===== src/rtl/regfile_wb_arbiter_if.sv =====
// -----------------------------------------------------------------------------
// regfile_wb_arbiter_if
// Write-back request bundle between the two write-back requesters (ALU = a,
// memory/load = m) and the register-file write-port arbiter.
//
// Signals (names seen from the arbiter side):
//   a_valid_i / m_valid_i : request valid
//   a_ready_o / m_ready_o : request accepted this cycle (combinational)
//   a_addr_i  / m_addr_i  : destination register  [ADDR_W-1:0]
//   a_data_i  / m_data_i  : write data            [DATA_W-1:0]
//
// Modports:
//   master : requester side (drives valid/addr/data, observes ready)
//   slave  : arbiter side   (observes valid/addr/data, drives ready)
// -----------------------------------------------------------------------------
interface regfile_wb_arbiter_if #(
    parameter int DATA_W = 64,
    parameter int ADDR_W = 5
);
    logic              a_valid_i;
    logic              a_ready_o;
    logic [ADDR_W-1:0] a_addr_i;
    logic [DATA_W-1:0] a_data_i;

    logic              m_valid_i;
    logic              m_ready_o;
    logic [ADDR_W-1:0] m_addr_i;
    logic [DATA_W-1:0] m_data_i;

    modport master (
        output a_valid_i, a_addr_i, a_data_i,
        output m_valid_i, m_addr_i, m_data_i,
        input  a_ready_o, m_ready_o
    );

    modport slave (
        input  a_valid_i, a_addr_i, a_data_i,
        input  m_valid_i, m_addr_i, m_data_i,
        output a_ready_o, m_ready_o
    );
endinterface


===== src/rtl/regfile_wb_arbiter.sv =====
// -----------------------------------------------------------------------------
// regfile_wb_arbiter
// Write-port controller for the 32 x 64 register file. Shares the single write
// port between the ALU (a) and memory (m) write-back requesters with
// round-robin arbitration, and contains a clear sequencer that zeroes every
// writable register, one per cycle.
//
// Ports:
//   clk_i         : clock, all state on rising edge
//   reset_i       : asynchronous active-low reset
//   wb            : request bundle (regfile_wb_arbiter_if.slave)
//   clear_i       : pulse, starts the clear sequence (ignored while clearing)
//   busy_o        : clear sequence in progress (registered)
//   WR_o          : register file write select   (registered)
//   WD_o          : register file write data     (registered)
//   RegWrite_o    : register file write enable   (registered)
//   last_grant_o  : 0 = ALU granted last, 1 = memory granted last
//   drop_cnt_o    : [7:0] saturating count of accepted writes to ZERO_REG
//                   (present only when REGWB_DROP_CNT_EN is defined)
//
// Optional feature macro: REGWB_DROP_CNT_EN
// -----------------------------------------------------------------------------
module regfile_wb_arbiter #(
    parameter int DATA_W   = 64,
    parameter int ADDR_W   = 5,
    parameter int NUM_REGS = 32,
    parameter int ZERO_REG = 31
) (
    input  logic                clk_i,
    input  logic                reset_i,
    regfile_wb_arbiter_if.slave wb,
    input  logic                clear_i,
    output logic                busy_o,
    output logic [ADDR_W-1:0]   WR_o,
    output logic [DATA_W-1:0]   WD_o,
    output logic                RegWrite_o,
    output logic                last_grant_o
`ifdef REGWB_DROP_CNT_EN
    ,
    output logic [7:0]          drop_cnt_o
`endif
);

    typedef enum logic [0:0] {
        ST_IDLE  = 1'b0,
        ST_CLEAR = 1'b1
    } state_t;

    localparam logic [ADDR_W-1:0] ZERO_IDX = ADDR_W'(ZERO_REG);
    localparam logic [ADDR_W-1:0] LAST_IDX = ADDR_W'(NUM_REGS - 1);
    localparam logic [ADDR_W-1:0] ONE_IDX  = ADDR_W'(1);

    state_t            r_state;
    state_t            w_state_nxt;
    logic [ADDR_W-1:0] r_clr_cnt;
    logic              r_busy;
    logic              r_last_grant;
    logic [ADDR_W-1:0] r_wr;
    logic [DATA_W-1:0] r_wd;
    logic              r_regwrite;

    logic              w_a_ready;
    logic              w_m_ready;
    logic              w_clr_write;
    logic              w_xfer;
    logic              w_xfer_drop;
    logic [ADDR_W-1:0] w_xfer_addr;
    logic [DATA_W-1:0] w_xfer_data;

    // FSM state register
    always_ff @(posedge clk_i or negedge reset_i) begin
        if (!reset_i) begin
            r_state <= ST_IDLE;
        end else begin
            r_state <= w_state_nxt;
        end
    end

    // FSM next-state: clear_i only starts a sequence from IDLE; CLEAR leaves
    // after the last register index has been visited
    always_comb begin
        w_state_nxt = r_state;
        case (r_state)
            ST_IDLE: begin
                if (clear_i) begin
                    w_state_nxt = ST_CLEAR;
                end else begin
                    w_state_nxt = ST_IDLE;
                end
            end
            ST_CLEAR: begin
                if (r_clr_cnt == LAST_IDX) begin
                    w_state_nxt = ST_IDLE;
                end else begin
                    w_state_nxt = ST_CLEAR;
                end
            end
            default: w_state_nxt = ST_IDLE;
        endcase
    end

    // FSM outputs: grants (clear wins over requesters; contention goes to the
    // source that did not win last) and the clear-write strobe
    always_comb begin
        w_a_ready   = 1'b0;
        w_m_ready   = 1'b0;
        w_clr_write = 1'b0;
        case (r_state)
            ST_IDLE: begin
                if (clear_i) begin
                    w_a_ready = 1'b0;
                    w_m_ready = 1'b0;
                end else if (wb.a_valid_i && wb.m_valid_i) begin
                    w_a_ready = r_last_grant;
                    w_m_ready = ~r_last_grant;
                end else begin
                    w_a_ready = wb.a_valid_i;
                    w_m_ready = wb.m_valid_i;
                end
            end
            ST_CLEAR: begin
                w_clr_write = (r_clr_cnt != ZERO_IDX);
            end
            default: begin
                w_a_ready   = 1'b0;
                w_m_ready   = 1'b0;
                w_clr_write = 1'b0;
            end
        endcase
    end

    // Select the granted requester's address and data
    always_comb begin
        if (w_a_ready) begin
            w_xfer_addr = wb.a_addr_i;
            w_xfer_data = wb.a_data_i;
        end else begin
            w_xfer_addr = wb.m_addr_i;
            w_xfer_data = wb.m_data_i;
        end
    end

    assign w_xfer      = w_a_ready | w_m_ready;
    // Writes to the hard-wired zero register complete the handshake but are dropped
    assign w_xfer_drop = w_xfer && (w_xfer_addr == ZERO_IDX);

    assign wb.a_ready_o = w_a_ready;
    assign wb.m_ready_o = w_m_ready;

    // Clear index counter: walks every index while in CLEAR, parked at 0 otherwise
    always_ff @(posedge clk_i or negedge reset_i) begin
        if (!reset_i) begin
            r_clr_cnt <= {ADDR_W{1'b0}};
        end else if (r_state == ST_CLEAR && r_clr_cnt != LAST_IDX) begin
            r_clr_cnt <= r_clr_cnt + ONE_IDX;
        end else begin
            r_clr_cnt <= {ADDR_W{1'b0}};
        end
    end

    // Busy flag tracks the state the FSM is entering
    always_ff @(posedge clk_i or negedge reset_i) begin
        if (!reset_i) begin
            r_busy <= 1'b0;
        end else begin
            r_busy <= (w_state_nxt == ST_CLEAR);
        end
    end

    // Round-robin pointer: remembers the source of the most recent transfer
    always_ff @(posedge clk_i or negedge reset_i) begin
        if (!reset_i) begin
            r_last_grant <= 1'b1;
        end else if (w_a_ready) begin
            r_last_grant <= 1'b0;
        end else if (w_m_ready) begin
            r_last_grant <= 1'b1;
        end else begin
            r_last_grant <= r_last_grant;
        end
    end

    // Register-file write port: clear writes, accepted requests, or idle.
    // WR/WD hold on idle and dropped cycles; only RegWrite falls.
    always_ff @(posedge clk_i or negedge reset_i) begin
        if (!reset_i) begin
            r_wr       <= {ADDR_W{1'b0}};
            r_wd       <= {DATA_W{1'b0}};
            r_regwrite <= 1'b0;
        end else if (w_clr_write) begin
            r_wr       <= r_clr_cnt;
            r_wd       <= {DATA_W{1'b0}};
            r_regwrite <= 1'b1;
        end else if (w_xfer && !w_xfer_drop) begin
            r_wr       <= w_xfer_addr;
            r_wd       <= w_xfer_data;
            r_regwrite <= 1'b1;
        end else begin
            r_wr       <= r_wr;
            r_wd       <= r_wd;
            r_regwrite <= 1'b0;
        end
    end

    assign WR_o         = r_wr;
    assign WD_o         = r_wd;
    assign RegWrite_o   = r_regwrite;
    assign busy_o       = r_busy;
    assign last_grant_o = r_last_grant;

`ifdef REGWB_DROP_CNT_EN
    logic [7:0] r_drop_cnt;

    // Saturating count of requester writes dropped at the zero register
    always_ff @(posedge clk_i or negedge reset_i) begin
        if (!reset_i) begin
            r_drop_cnt <= 8'd0;
        end else if (w_xfer_drop && r_drop_cnt != 8'hFF) begin
            r_drop_cnt <= r_drop_cnt + 8'd1;
        end else begin
            r_drop_cnt <= r_drop_cnt;
        end
    end

    assign drop_cnt_o = r_drop_cnt;
`endif

endmodule


===== src/flat_wrapper.sv =====
// flat-port wrapper written by rule: the top's interface ports become plain ports
module regfile_wb_arbiter_flat 
#(
    parameter int DATA_W   = 64,
    parameter int ADDR_W   = 5,
    parameter int NUM_REGS = 32,
    parameter int ZERO_REG = 31
)
  (clk_i, reset_i, clear_i, busy_o, WR_o, WD_o, RegWrite_o, last_grant_o, wb_a_valid_i, wb_a_addr_i, wb_a_data_i, wb_m_valid_i, wb_m_addr_i, wb_m_data_i, wb_a_ready_o, wb_m_ready_o);
  regfile_wb_arbiter_if #(.DATA_W(DATA_W), .ADDR_W(ADDR_W)) wb_i ();
  input  logic clk_i;
  input  logic reset_i;
  input  logic clear_i;
  output logic busy_o;
  output logic [ADDR_W-1:0] WR_o;
  output logic [DATA_W-1:0] WD_o;
  output logic RegWrite_o;
  output logic last_grant_o;
  input wire logic [$bits(wb_i.a_valid_i)-1:0] wb_a_valid_i;
  input wire logic [$bits(wb_i.a_addr_i)-1:0] wb_a_addr_i;
  input wire logic [$bits(wb_i.a_data_i)-1:0] wb_a_data_i;
  input wire logic [$bits(wb_i.m_valid_i)-1:0] wb_m_valid_i;
  input wire logic [$bits(wb_i.m_addr_i)-1:0] wb_m_addr_i;
  input wire logic [$bits(wb_i.m_data_i)-1:0] wb_m_data_i;
  output wire logic [$bits(wb_i.a_ready_o)-1:0] wb_a_ready_o;
  output wire logic [$bits(wb_i.m_ready_o)-1:0] wb_m_ready_o;
  assign wb_i.a_valid_i = wb_a_valid_i;
  assign wb_i.a_addr_i = wb_a_addr_i;
  assign wb_i.a_data_i = wb_a_data_i;
  assign wb_i.m_valid_i = wb_m_valid_i;
  assign wb_i.m_addr_i = wb_m_addr_i;
  assign wb_i.m_data_i = wb_m_data_i;
  assign wb_a_ready_o = wb_i.a_ready_o;
  assign wb_m_ready_o = wb_i.m_ready_o;
  regfile_wb_arbiter #(.DATA_W(DATA_W), .ADDR_W(ADDR_W), .NUM_REGS(NUM_REGS), .ZERO_REG(ZERO_REG)) u_core (.clk_i(clk_i), .reset_i(reset_i), .wb(wb_i), .clear_i(clear_i), .busy_o(busy_o), .WR_o(WR_o), .WD_o(WD_o), .RegWrite_o(RegWrite_o), .last_grant_o(last_grant_o));
endmodule

===== config.mk =====
export PLATFORM = ihp-sg13g2
export DESIGN_NAME = regfile_wb_arbiter_flat
export DESIGN_NICKNAME = d
export VERILOG_FILES = /design/src/rtl/regfile_wb_arbiter_if.sv /design/src/rtl/regfile_wb_arbiter.sv /design/src/flat_wrapper.sv
export SDC_FILE = /design/constraint.sdc
export NUM_CORES = 1
export LEC_CHECK = 0
export BUFFER_PORTS_ARGS = -buffer_cell sg13g2_buf_4
export CORE_UTILIZATION = 30
export CTS_BUF_LIST = sg13g2_buf_8
export CTS_CLUSTER_SIZE = 8
export DETAILED_ROUTE_END_ITERATION = 12
export SLEW_MARGIN = 15
export SYNTH_ARGS = -nofsm -noshare
export SYNTH_HDL_FRONTEND = slang
export SYNTH_SLANG_ARGS = --single-unit

===== constraint.sdc =====
create_clock -name clk_i -period 1.65 [get_ports clk_i]
set_input_delay 0.33 -clock clk_i [delete_from_list [all_inputs] [get_ports clk_i]]
set_output_delay 0.33 -clock clk_i [all_outputs]
set_load 0.005 [all_outputs]

After elaboration in Yosys (flattened, before gate mapping)
Cells that the tools add are included.

storage, ports and cells
  register bits = 77
  input bits = 143
  output and inout bits = 74
  logic and storage cells = 41

operators by class
  add/sub/neg operators = 1
  equal/unequal tests = 3
  muxes and demuxes = 21
  bitwise gates (word level) = 3
  reduce and logical (&&, ||, !) cells = 7

operators by type and width
  cell                   number
  $mux W64               3
  $mux W5                4
  $mux W1                13
  $eq A5 B5 Y1 const B   2
  $add A5 B1 Y5 const B  1
  $ne A5 B5 Y1 const B   1
  $logic_and A1 B1 Y1    4
  $reduce_bool A2 Y1     2
  $not A1 Y1             2
  $pmux W1 S2            1
  $logic_not A1 Y1       1
  $or A1 B1 Y1           1

Longest topological paths before layout
Gate-level depths: netlist (run 1).

  word-level depth = 11
  gate-level depth with buffers = 9
  mapped depth without buffers = 5

Least setup slack after synthesis (run 1)
No wires, ideal clock.

  kind = input -> register
  start = in clear_i
  end = reg u_core.r_wd[0] (netlist: u_core.WD_o[0])
  setup time = 0.118 ns
  data arrival time = 1.234 ns
  required time = 1.532 ns
  setup slack = 0.298 ns
  stages on the path = 9
  path buffers = 4
  path through = nor2_2 -> nand3_1 -> buf_4 -> mux2_1 -> buf_2 -> nand2_2 -> buf_8 -> buf_8 -> mux2_1

between the ends
  longest elaborated chain between the ends = 8
  elaborated cells between the ends (all ways) = 14
  classes of those cells = 1 x eq/ne; 8 x mux; 1 x bitwise; 4 x reduce/logical

RTL lines
  element                       RTL line                   RTL
  from (decl)                   flat_wrapper.sv:13         input logic clear_i;
  $mux W1                       regfile_wb_arbiter.sv:110  if (clear_i) begin
  $mux W1                       regfile_wb_arbiter.sv:108  case (r_state)
  $mux W5                       regfile_wb_arbiter.sv:134  if (w_a_ready) begin
  $eq A5 B5 Y1                  regfile_wb_arbiter.sv:145  assign w_xfer_drop = w_xfer && (w_xfer_addr == ZERO_IDX);
  $logic_and A1 B1 Y1           regfile_wb_arbiter.sv:145
  $logic_not A1 Y1              regfile_wb_arbiter.sv:194  end else if (w_xfer && !w_xfer_drop) begin
  $logic_and A1 B1 Y1           regfile_wb_arbiter.sv:194
  $reduce_bool A2 Y1 (no line)  -
  to (signal assigned)          regfile_wb_arbiter.sv:192  r_wd <= {DATA_W{1'b0}};
  to (signal assigned)          regfile_wb_arbiter.sv:196  r_wd <= w_xfer_data;
  to (signal assigned)          regfile_wb_arbiter.sv:200  r_wd <= r_wd;
  to (decl)                     regfile_wb_arbiter.sv:59   logic [DATA_W-1:0] r_wd;

Parallel ways exist; a longest one is shown, timed or not. The select of a mux whose other input is x is not followed.
A chain may end at the register's enable or synchronous reset.

Worst setup path after layout (run 1)
  start = reg u_core.r_state
  end = out wb_a_ready_o

between the ends
  longest elaborated chain between the ends = 1

RTL lines
  element                 RTL line                   RTL
  from (decl)             regfile_wb_arbiter.sv:53   state_t r_state;
  from (signal assigned)  regfile_wb_arbiter.sv:75   r_state <= w_state_nxt;
  $mux W1                 regfile_wb_arbiter.sv:108
  to (decl)               flat_wrapper.sv:25         output wire logic [$bits(wb_i.a_ready_o)-1:0] wb_a_ready_o;

No other way between the ends.

==> results.md, run 1 <==
- R2R depth: 6
- Sequence of cells on the critical path: nor2_2, nand3_1, buf_4, buf_8, buf_1, inv_1, buf_4
- Clock Tree Root: buf_8
- Antenna diodes: 0
- Crit Path Class: register to primary output
- Synth Area per Inst: 21.3 um^2
- Io pins: 217
- DRT iter0 DRCs: 94
- Max-Cap Viols: 0
- Hold Startpoint: clear_i
- Cell Int Power: 4.13 mW
- Clock skew: 4.50 ps
- Crit Path Max Fanout: 8
- Share of cells above drive strength 1: 39.2%
- Hold endpoint: u_core.r_state$_DFF_PN0_
- RD Place Congestion: 0.576
- Max-slew headroom: 90.8%
- WL final: 19.2 mm
- DIE AREA: 0.0378 mm^2
- Synth Cell Area: 0.00762 mm^2
- Core footprint: 0.0246 mm^2
- Required time worst endpoint: 1320 ps
- DR vias/cell: 5.35
- Area grow syn2layout: 48.6%
- PortBufs: 216
- Power per cell area: 451 mW/mm^2
- H-Tree Depth: 4
- Combinational share of power: 18.2%
- Endpoints failing hold: 0
- Cell variety after synth: 23
- RSZ-0062 raised after global routing: no
- Num CTS Buffers: 17
- Outcome: complete, but fails checks
- Failing checks: max-fanout violations
- CTS Hold Bufs: 0
- Final setup vio count: 0
- Overflow after GRT: 0
- Die H: 194 um
- ANT nets after route: 0
- Worst skew pair latency: 220 ps
- Cells after DPL: 605
- Critical Path Slowest Stage Cell: dfrbpq_1
- Overall Global Routing Usage: 6.73%
- Initial antenna violation count: 0
- Placement Rows: 41
- Slowest stage delay, CP: 230 ps
- Tapcells: 0
- CP delay by family, top: buffers and inverters
- Sw Ratio: 19.1%
- Worst-path clk slew: 30 ps
- Max-slew violations: 0
- Cell Count, Final, Fillers Out: 625
- Net switching power figure: 974 uW
- CTS Buffer Depth: 2
- #FFs+latches synth: 77
- Setup slack at placement: 104 ps
- Drt pass-1 iters: 4
- CTS sink count: 77
- Register-to-register setup slack: 280 ps
- Max frequency: 676 MHz
- Crit share post-route: 89.6%
- Final net count: 767
- Initial Util: 30.9%
- Clk pwr share: 24.8%
- Crit path launch type: register
- Overall Power: 5.11 mW
- Hold Crit Class: input pin to register
- Hold path depth: 2
- Register share of total power: 57.0%
- Largest net degree at the start of global routing: 17
- Vias in the first global route: 3932
- CTS tree: done
- Worst r2r src: u_core.r_clr_cnt[0]$_DFF_PN0_
- Least-Margin Pin Slew: 229 ps
- Number of synthesis warnings: 1
- Most frequent cells in the layout: buf_4, mux2_1, dfrbpq_1, and2_1, buf_1
- Post-DP HPWL: 16.3 mm
- Final worst slack: 171 ps
- Most common cell after layout, fill and taps aside: buf_4
- Buf+Inv Stages, Crit Path: 5
- Via count: 3344
- Critical Path AT: 1150 ps
- WL Metal3: 8.56 mm
- Synth Instances: 357
- Die width: 194 um
- Metal4 wire length: 1 um
- Final setup TNS: 0 ps
- CP endpoint kind: primary output
- Max-fanout violation count: 1
- R2r endpoint: u_core.WD_o[51]$_DFFE_PN0P_
- VDD IR max: 8.91 mV
- DRC Markers: 0
- Metal2 wire length: 10.6 mm
- Syn Nets: 500
- First-pass GRT wire length: 28.5 mm
- Post-CTS Resized: 0
- Minimum clock period: 1480 ps
- Routed wire length per instance: 30.7 um
- Leakage power: 937 nW
- Postcts setup bufs: 0
- Most frequent CP cell: buf_4
- Fin util: 46.0%
- Sequential cell area fraction in the yosys report: 49.5%
metrics by stage:
stage | hold WS (ps) | area (um^2)
2_1_floorplan | 270 | 7620
3_3_place_gp | 295 | 10900
3_5_place_dp | 294 | 10900
4_1_cts | 282 | 11300
5_1_grt | 270 | 11300
6_report | 297 | 11300
synth_stat cells, drive strengths merged:
| cell | instances | area (um^2) |
|---|---|---|
| mux2 | 133 | 2410 |
| dfrbpq | 77 | 3770 |
| and2 | 66 | 599 |
| buf | 25 | 328 |
| nand2 | 12 | 90.7 |
| o21ai | 9 | 81.6 |
| a21oi | 7 | 63.5 |
| nor2 | 7 | 54.4 |
| inv | 5 | 27.2 |
| nand4 | 4 | 43.5 |
| nand3 | 3 | 27.2 |
| xnor2 | 2 | 29.0 |
| xor2 | 2 | 29.0 |
| a21o | 1 | 12.7 |
| a221oi | 1 | 14.5 |
| and4 | 1 | 14.5 |
| nand2b | 1 | 9.07 |
| nor2b | 1 | 9.07 |
per-layer routing:
layer / part of all wire [%] / vias up / track usage, %
Metal1: - / 1825 / -
Metal2: 55 / 1517 / 16.3
Metal3: 45 / 2 / 11.1
Metal4: 0.0052 / 0 / 0
Metal5: 0 / - / 0
power by group through the flow:
| stage | Clock, mW | Sequential (mW) | Combinational (mW) |
|---|---|---|---|
| after floorplan | 0 | 2.91 | 0.465 |
| after global placement | 0 | 2.94 | 0.923 |
| after detailed placement | 0 | 2.94 | 0.947 |
| after CTS | 1.29 | 2.92 | 0.950 |
| after global routing | 1.38 | 2.93 | 1.02 |
| final | 1.27 | 2.91 | 0.929 |
sequential cells by signal, indices dropped and copies added (netlist names):
signal	cells
u_core.r_clr_cnt	5
u_core.r_state	1
u_core.WD_o	64
u_core.last_grant_o	1
u_core.WR_o	5
u_core.RegWrite_o	1
cells by family (layout without fill, tap and decap cells):
family	count (synthesis)	after routing	synth area share, %
compound gates	18	18	2.26
xor+xnor	4	4	0.762
buf+inv	30	298	4.67
flops	77	77	49.5
mux	133	133	31.7
simple gates	95	95	11.1
worst max-delay path by stage:
| stage | start | to | slack [ps] | depth (start not counted) |
|---|---|---|---|---|
| after floorplan | clear_i | u_core.WD_o[0]$_DFFE_PN0P_ | 300 | 9 |
| after global placement | wb_m_addr_i[1] | u_core.WD_o[18]$_DFFE_PN0P_ | 160 | 8 |
| after detailed placement | wb_m_addr_i[1] | u_core.WD_o[20]$_DFFE_PN0P_ | 100 | 8 |
| after CTS | u_core.r_state$_DFF_PN0_ | wb_a_ready_o | 110 | 7 |
| after global routing | u_core.r_state$_DFF_PN0_ | wb_a_ready_o | 30 | 7 |
| final | u_core.r_state$_DFF_PN0_ | wb_a_ready_o | 170 | 7 |
area by class of cell:
cell class | count | area (um^2)
Sequential cell | 77 | 3770
Clock inverter | 3 | 16.3
Timing Repair Buffer | 273 | 3610
Fill cell | 1418 | 13300
Inverter | 5 | 27.2
Clock buffer | 17 | 401
Multi-Input combinational cell | 250 | 3490
Note: power is estimated with default switching activity, not from simulation.
==> run 2, diff against run 1 <==
Settings changed: CORE_UTILIZATION 30 to 50, CTS_CLUSTER_DIAMETER set to 30, PLACE_DENSITY set to 0.84.
==> results.md, run 2 (same netlist as run 1, synthesis figures left out) <==
- Clk pwr share: 24.2% (-0.6 points)
- DRT iter0 DRCs: 157 (+67%)
- Placement Rows: 32 (-22%)
- Fin util: 76.1% (+30 points)
- Max-slew violations: 0 (unchanged)
- Crit share post-route: 93.1% (+3.5 points)
- Clock skew: 3.79 ps (-0.708 ps)
- Worst skew pair latency: 220 ps (about the same)
- CP delay by family, top: buffers and inverters
- Fillers: 597 (-58%)
- Drt pass-1 iters: 4 (unchanged)
- RSZ-0062 raised after global routing: no
- Leakage power: 339 nW (-64%)
- Max-Cap Viols: 0 (unchanged)
- Worst r2r src: u_core.r_clr_cnt[0]$_DFF_PN0_
- Buf+Inv Stages, Crit Path: 5 (unchanged)
- Largest net degree at the start of global routing: 17 (unchanged)
- H-Tree Depth: 4 (unchanged)
- Max-slew headroom: 88.4% (-2.4 points)
- Via count: 3483 (+4.2%)
- Share of cells above drive strength 1: 39.0% (-0.19 points)
- WL final: 19.0 mm (-0.91%)
- Metal2 wire length: 11.0 mm (+3.2%)
- Failing checks: max-fanout violations
- Most frequent cells in the layout: buf_4, mux2_1, dfrbpq_1, and2_1, buf_1
- Metal4 wire length: 324 um (+32000%)
- Most frequent CP cell: buf_1
- CTS tree: done
- Multi-input combinational cell area: 0.00349 mm^2 (unchanged)
- Tapcells: 0 (unchanged)
- Core footprint: 0.0149 mm^2 (-40%)
- Num CTS Buffers: 17 (unchanged)
- Crit path launch type: register
- Initial Util: 51.3% (+20 points)
- Crit Path Class: register to primary output
- DR vias/cell: 5.55 (+3.7%)
- PortBufs: 216 (unchanged)
- Hold Crit Class: input pin to async pin
- Register area: 0.00377 mm^2 (unchanged)
- Area grow syn2layout: 48.5% (about the same)
- CTS Buffer Depth: 2 (unchanged)
- Post-DP HPWL: 16.2 mm (-0.34%)
- Die width: 158 um (-18%)
- RD Place Congestion: 0.588 (+2.1%)
- CP endpoint kind: primary output
- Clock Tree Root: buf_8
- Cells after DPL: 608 (+0.50%)
- Routed wire length per instance: 30.3 um (-1.4%)
- Postcts setup bufs: 0 (unchanged)
- Sw Ratio: 18.7% (-0.38 points)
- Least-Margin Pin Slew: 290 ps (+60.3 ps)
- Overflow after GRT: 0 (unchanged)
- Overall Power: 5.08 mW (-0.53%)
- Worst-path clk slew: 30 ps (about the same)
- Power per cell area: 449 mW/mm^2 (-0.50%)
- Final net count: 770 (+0.39%)
- Cell Count, Final, Fillers Out: 628 (+0.48%)
- Highest routed layer: Metal4
- Slowest stage delay, CP: 200 ps (-30 ps)
- Critical Path AT: 1210 ps (+60 ps)
- Max-fanout violation count: 1 (unchanged)
- Outcome: complete, but fails checks
- Combinational share of power: 18.4% (+0.2 points)
- Cell Int Power: 4.13 mW (about the same)
- Required time worst endpoint: 1320 ps (about the same)
- Overall Global Routing Usage: 10.2% (+3.5 points)
- Die H: 158 um (-18%)
- CTS sink count: 77 (unchanged)
- Vias in the first global route: 3822 (-2.8%)
- Final setup vio count: 0 (unchanged)
- Antenna diodes: 0 (unchanged)
- Max FFs per register: 64 (unchanged)
- Post-CTS Resized: 0 (unchanged)
- DIE AREA: 0.0251 mm^2 (-34%)
- ANT nets after route: 0 (unchanged)
- Critical Path Slowest Stage Cell: dfrbpq_1
- Start point of the critical path: u_core.last_grant_o$_DFFE_PN1P_
- Initial antenna violation count: 0 (unchanged)
- Crit Path Max Fanout: 7 (-1)
- DRC Markers: 0 (unchanged)
- Io pins: 217 (unchanged)
- Max frequency: 651 MHz (-3.8%)
- Most common cell after layout, fill and taps aside: buf_4
- Endpoints failing hold: 0 (unchanged)
- VDD IR max: 14.6 mV (+64%)
- First-pass GRT wire length: 28.7 mm (+0.56%)
- CTS Hold Bufs: 0 (unchanged)
- Register share of total power: 57.4% (+0.4 points)
- Sequence of cells on the critical path: nand2_1, nand3_1, buf_1, buf_2, buf_1, inv_1, buf_4
- WL Metal3: 7.73 mm (-9.8%)
- Net switching power figure: 949 uW (-2.5%)
- Minimum clock period: 1540 ps (+58.0 ps)
==> run 2: worst paths after layout <==
kind                                                   endpoint  slack (ps)  cells after the start
worst max-delay path                               wb_a_ready_o         110                      7
worst min-delay path                u_core.WD_o[55]$_DFFE_PN0P_         300                      1
worst max register to register       u_core.WD_o[4]$_DFFE_PN0P_         150                      6
worst min register to register  u_core.last_grant_o$_DFFE_PN1P_         310                      2
max in group asynchronous           u_core.WD_o[51]$_DFFE_PN0P_         870                      3
min in group clk_i                     u_core.r_state$_DFF_PN0_         300                      2
==> run 2: power groups by stage <==
| stage | combinational, mW | clock [mW] | sequential [mW] |
|---|---|---|---|
| floorplan | 0.465 | 0 | 2.91 |
| global placement | 0.913 | 0 | 2.93 |
| detailed placement | 0.943 | 0 | 2.93 |
| CTS | 0.946 | 1.25 | 2.92 |
| global route | 1.03 | 1.32 | 2.93 |
| finish | 0.937 | 1.23 | 2.91 |
==> run 2: layout make-up <==
type / count / area share [%]
multi-input cells: 250 / 30.8
inverters: 5 / 0.241
clock inverters: 3 / 0.144
clock buffers: 17 / 3.54
flip-flops and latches: 77 / 33.3
repair buffers: 276 / 31.9
==> run 2: worst reg2reg max path, stage by stage (launching register included) <==
cell	delay (ps)
dfrbpq_1	240
nand4_1	300
o21ai_1	170
buf_1	220
buf_1	210
and2_1	140
mux2_1	100
==> run 2: layer usage <==
metal	GRT usage [%]	vias to the layer above
Metal1	-	1840
Metal2	27.5	1593
Metal3	14.8	50
Metal4	0	0
Metal5	0	-
==> run 2: metrics by stage <==
step	hold slack (ps)	worst slack (ps)	cell area (um^2)	TNS (ps)
after global placement	297	98.6	10900	0
after detailed placement	301	-33.0	10900	-93.0
final	303	113	11300	0
after global routing	278	2.92	11300	0
after CTS	290	98.2	11300	0
after floorplan	270	298	7620	0
==> run 3, diff against run 2 <==
--- a/config.mk
+++ b/config.mk
@@ -13,2 +13,3 @@
 export DETAILED_ROUTE_END_ITERATION = 12
+export HOLD_SLACK_MARGIN = 0.15
 export PLACE_DENSITY = 0.84
--- a/constraint.sdc
+++ b/constraint.sdc
@@ -3,2 +3,2 @@
 set_output_delay 0.33 -clock clk_i [all_outputs]
-set_load 0.005 [all_outputs]
+set_load 0.05 [all_outputs]
==> results.md, run 3 (same netlist as run 1, synthesis figures left out) <==
- Final setup vio count: 0 (unchanged)
- Largest net degree at the start of global routing: 17 (unchanged)
- VDD IR max: 7.54 mV (-48%)
- Crit Path Max Fanout: 8 (+1)
- Least-Margin Pin Slew: 243 ps (-46.7 ps)
- Outcome: complete, but fails checks
- Clock skew: 3.62 ps (-0.174 ps)
- Sequence of cells on the critical path: nor2_2, nand3_1, buf_2, buf_1, inv_1, buf_4
- Initial antenna violation count: 0 (unchanged)
- Minimum clock period: 1530 ps (-10.5 ps)
- Register-to-register setup slack: 170 ps (+20 ps)
- R2R depth: 6 (unchanged)
- CTS Buffer Depth: 2 (unchanged)
- Num CTS Buffers: 17 (unchanged)
- Die width: 158 um (unchanged)
- Max-slew violations: 0 (unchanged)
- CP endpoint kind: primary output
- DRT iter0 DRCs: 188 (+20%)
- Clock Tree Root: buf_8
- H-Tree Depth: 4 (unchanged)
- Die H: 158 um (unchanged)
- Crit Path Class: register to primary output
- Most frequent cells in the layout: buf_4, mux2_1, dfrbpq_1, and2_1, buf_1
- Buf+Inv Stages, Crit Path: 4 (-1)
- Post-CTS Resized: 0 (unchanged)
- CP delay by family, top: buffers and inverters
- WL final: 19.0 mm (-0.17%)
- Initial Util: 51.3% (unchanged)
- ANT nets after route: 0 (unchanged)
- Required time worst endpoint: 1320 ps (about the same)
- Routed wire length per instance: 30.3 um (-0.17%)
- Crit path launch type: register
- Io pins: 217 (unchanged)
- CTS sink count: 77 (unchanged)
- Max-Cap Viols: 0 (unchanged)
- Drt pass-1 iters: 6 (+2)
- Max frequency: 655 MHz (+0.69%)
- Postcts setup bufs: 0 (unchanged)
- Max-slew headroom: 90.3% (+1.9 points)
- Worst-path clk slew: 30 ps (about the same)
- Tapcells: 0 (unchanged)
- Fin util: 76.2% (about the same)
- Vias in the first global route: 3890 (+1.8%)
- Max FFs per register: 64 (unchanged)
- Power per cell area: 471 mW/mm^2 (+4.8%)
- Antenna diodes: 0 (unchanged)
- Post-DP HPWL: 16.0 mm (-1.3%)
- Via count: 3529 (+1.3%)
- Overall Global Routing Usage: 10.3% (+0.093 points)
- Max-fanout violation count: 1 (unchanged)
- Endpoints failing hold: 0 (unchanged)
- Final setup TNS: 0 ps (unchanged)
- DRC Markers: 0 (unchanged)
- Share of cells above drive strength 1: 38.9% (-0.16 points)
- RD Place Congestion: 0.589 (+0.17%)
- Worst skew pair latency: 220 ps (about the same)
- Most common cell after layout, fill and taps aside: buf_4
- Hold Crit Class: input pin to async pin
- Final net count: 770 (unchanged)
- Placement Rows: 32 (unchanged)
- CTS Hold Bufs: 0 (unchanged)
- First-pass GRT wire length: 29.0 mm (+1.0%)
- Area grow syn2layout: 48.6% (about the same)
- Failing checks: max-fanout violations
- Crit share post-route: 92.5% (-0.64 points)
- Core footprint: 0.0149 mm^2 (unchanged)
- CTS tree: done
- RSZ-0062 raised after global routing: no
- Critical Path Slowest Stage Cell: dfrbpq_1
- Critical Path AT: 1200 ps (about the same)
- R2r endpoint: u_core.WD_o[0]$_DFFE_PN0P_
- Slowest stage delay, CP: 230 ps (+30 ps)
- PortBufs: 216 (unchanged)
- Overflow after GRT: 0 (unchanged)
- Worst r2r src: u_core.r_clr_cnt[0]$_DFF_PN0_
- DR vias/cell: 5.62 (+1.3%)
- Leakage power: 335 nW (-1.3%)
- Overall Power: 5.33 mW (+4.9%)
- DIE AREA: 0.0251 mm^2 (unchanged)
## run 3: cell count changes in the layout (fill, tap and decap cells not counted)
| cell | change |
|---|---|
| buf_4 | -1 |
| buf_8 | +1 |
| buf_2 | -1 |
| buf_1 | +1 |
## run 3: layer usage
metal / wire [um] / up-vias / share of wire [%] / global-route usage (%)
Metal5: 0 / - / 0 / 0
Metal4: 263 / 0 / 1.4 / 0.143
Metal3: 7780 / 37 / 41 / 14.9
Metal2: 11000 / 1649 / 58 / 27.7
Metal1: - / 1843 / - / -
## run 3: stage by stage
step / hold WS [ps] / cells / setup slack, ps / instance area, um^2
final: 293 / 628 / 124 / 11300
after CTS: 279 / 628 / 112 / 11300
after floorplan: 270 / 357 / 260 / 7620
after global placement: 292 / 608 / 98.1 / 10900
after global routing: 270 / 628 / 7.16 / 11300
after detailed placement: 295 / 608 / 10.1 / 10900
## run 3: worst reg2reg max path: stages (launching register included)
cell and delay, ps:
dfrbpq_1 240, nand4_1 250, o21ai_1 190, buf_1 210, buf_1 200, and2_1 150, mux2_1 120
## run 3: final cells by class
cell class	instances	area, um^2
Timing Repair Buffer	276	3620
Clock buffer	17	401
Sequential cell	77	3770
Fill cell	603	3540
Multi-Input combinational cell	250	3490
Clock inverter	3	16.3
Inverter	5	27.2
## run 3: worst max-delay path by stage
| stage | cells past startpoint | from | endpoint | slack [ps] |
|---|---|---|---|---|
| floorplan | 9 | u_core.r_state$_DFF_PN0_ | u_core.WD_o[0]$_DFFE_PN0P_ | 260 |
| global placement | 8 | wb_m_valid_i | u_core.WD_o[61]$_DFFE_PN0P_ | 100 |
| detailed placement | 8 | wb_m_valid_i | u_core.WD_o[4]$_DFFE_PN0P_ | 10 |
| CTS | 6 | u_core.r_state$_DFF_PN0_ | wb_a_ready_o | 110 |
| global route | 6 | u_core.r_state$_DFF_PN0_ | wb_a_ready_o | 7 |
| finish | 6 | u_core.r_state$_DFF_PN0_ | wb_a_ready_o | 120 |
## run 3: where the power goes
group | total, mW | switching [mW] | internal [mW]
logic | 1.18 | 0.609 | 0.568
clock network | 1.24 | 0.481 | 0.754
registers | 2.92 | 0.101 | 2.81
total | 5.33 | 1.19 | 4.14
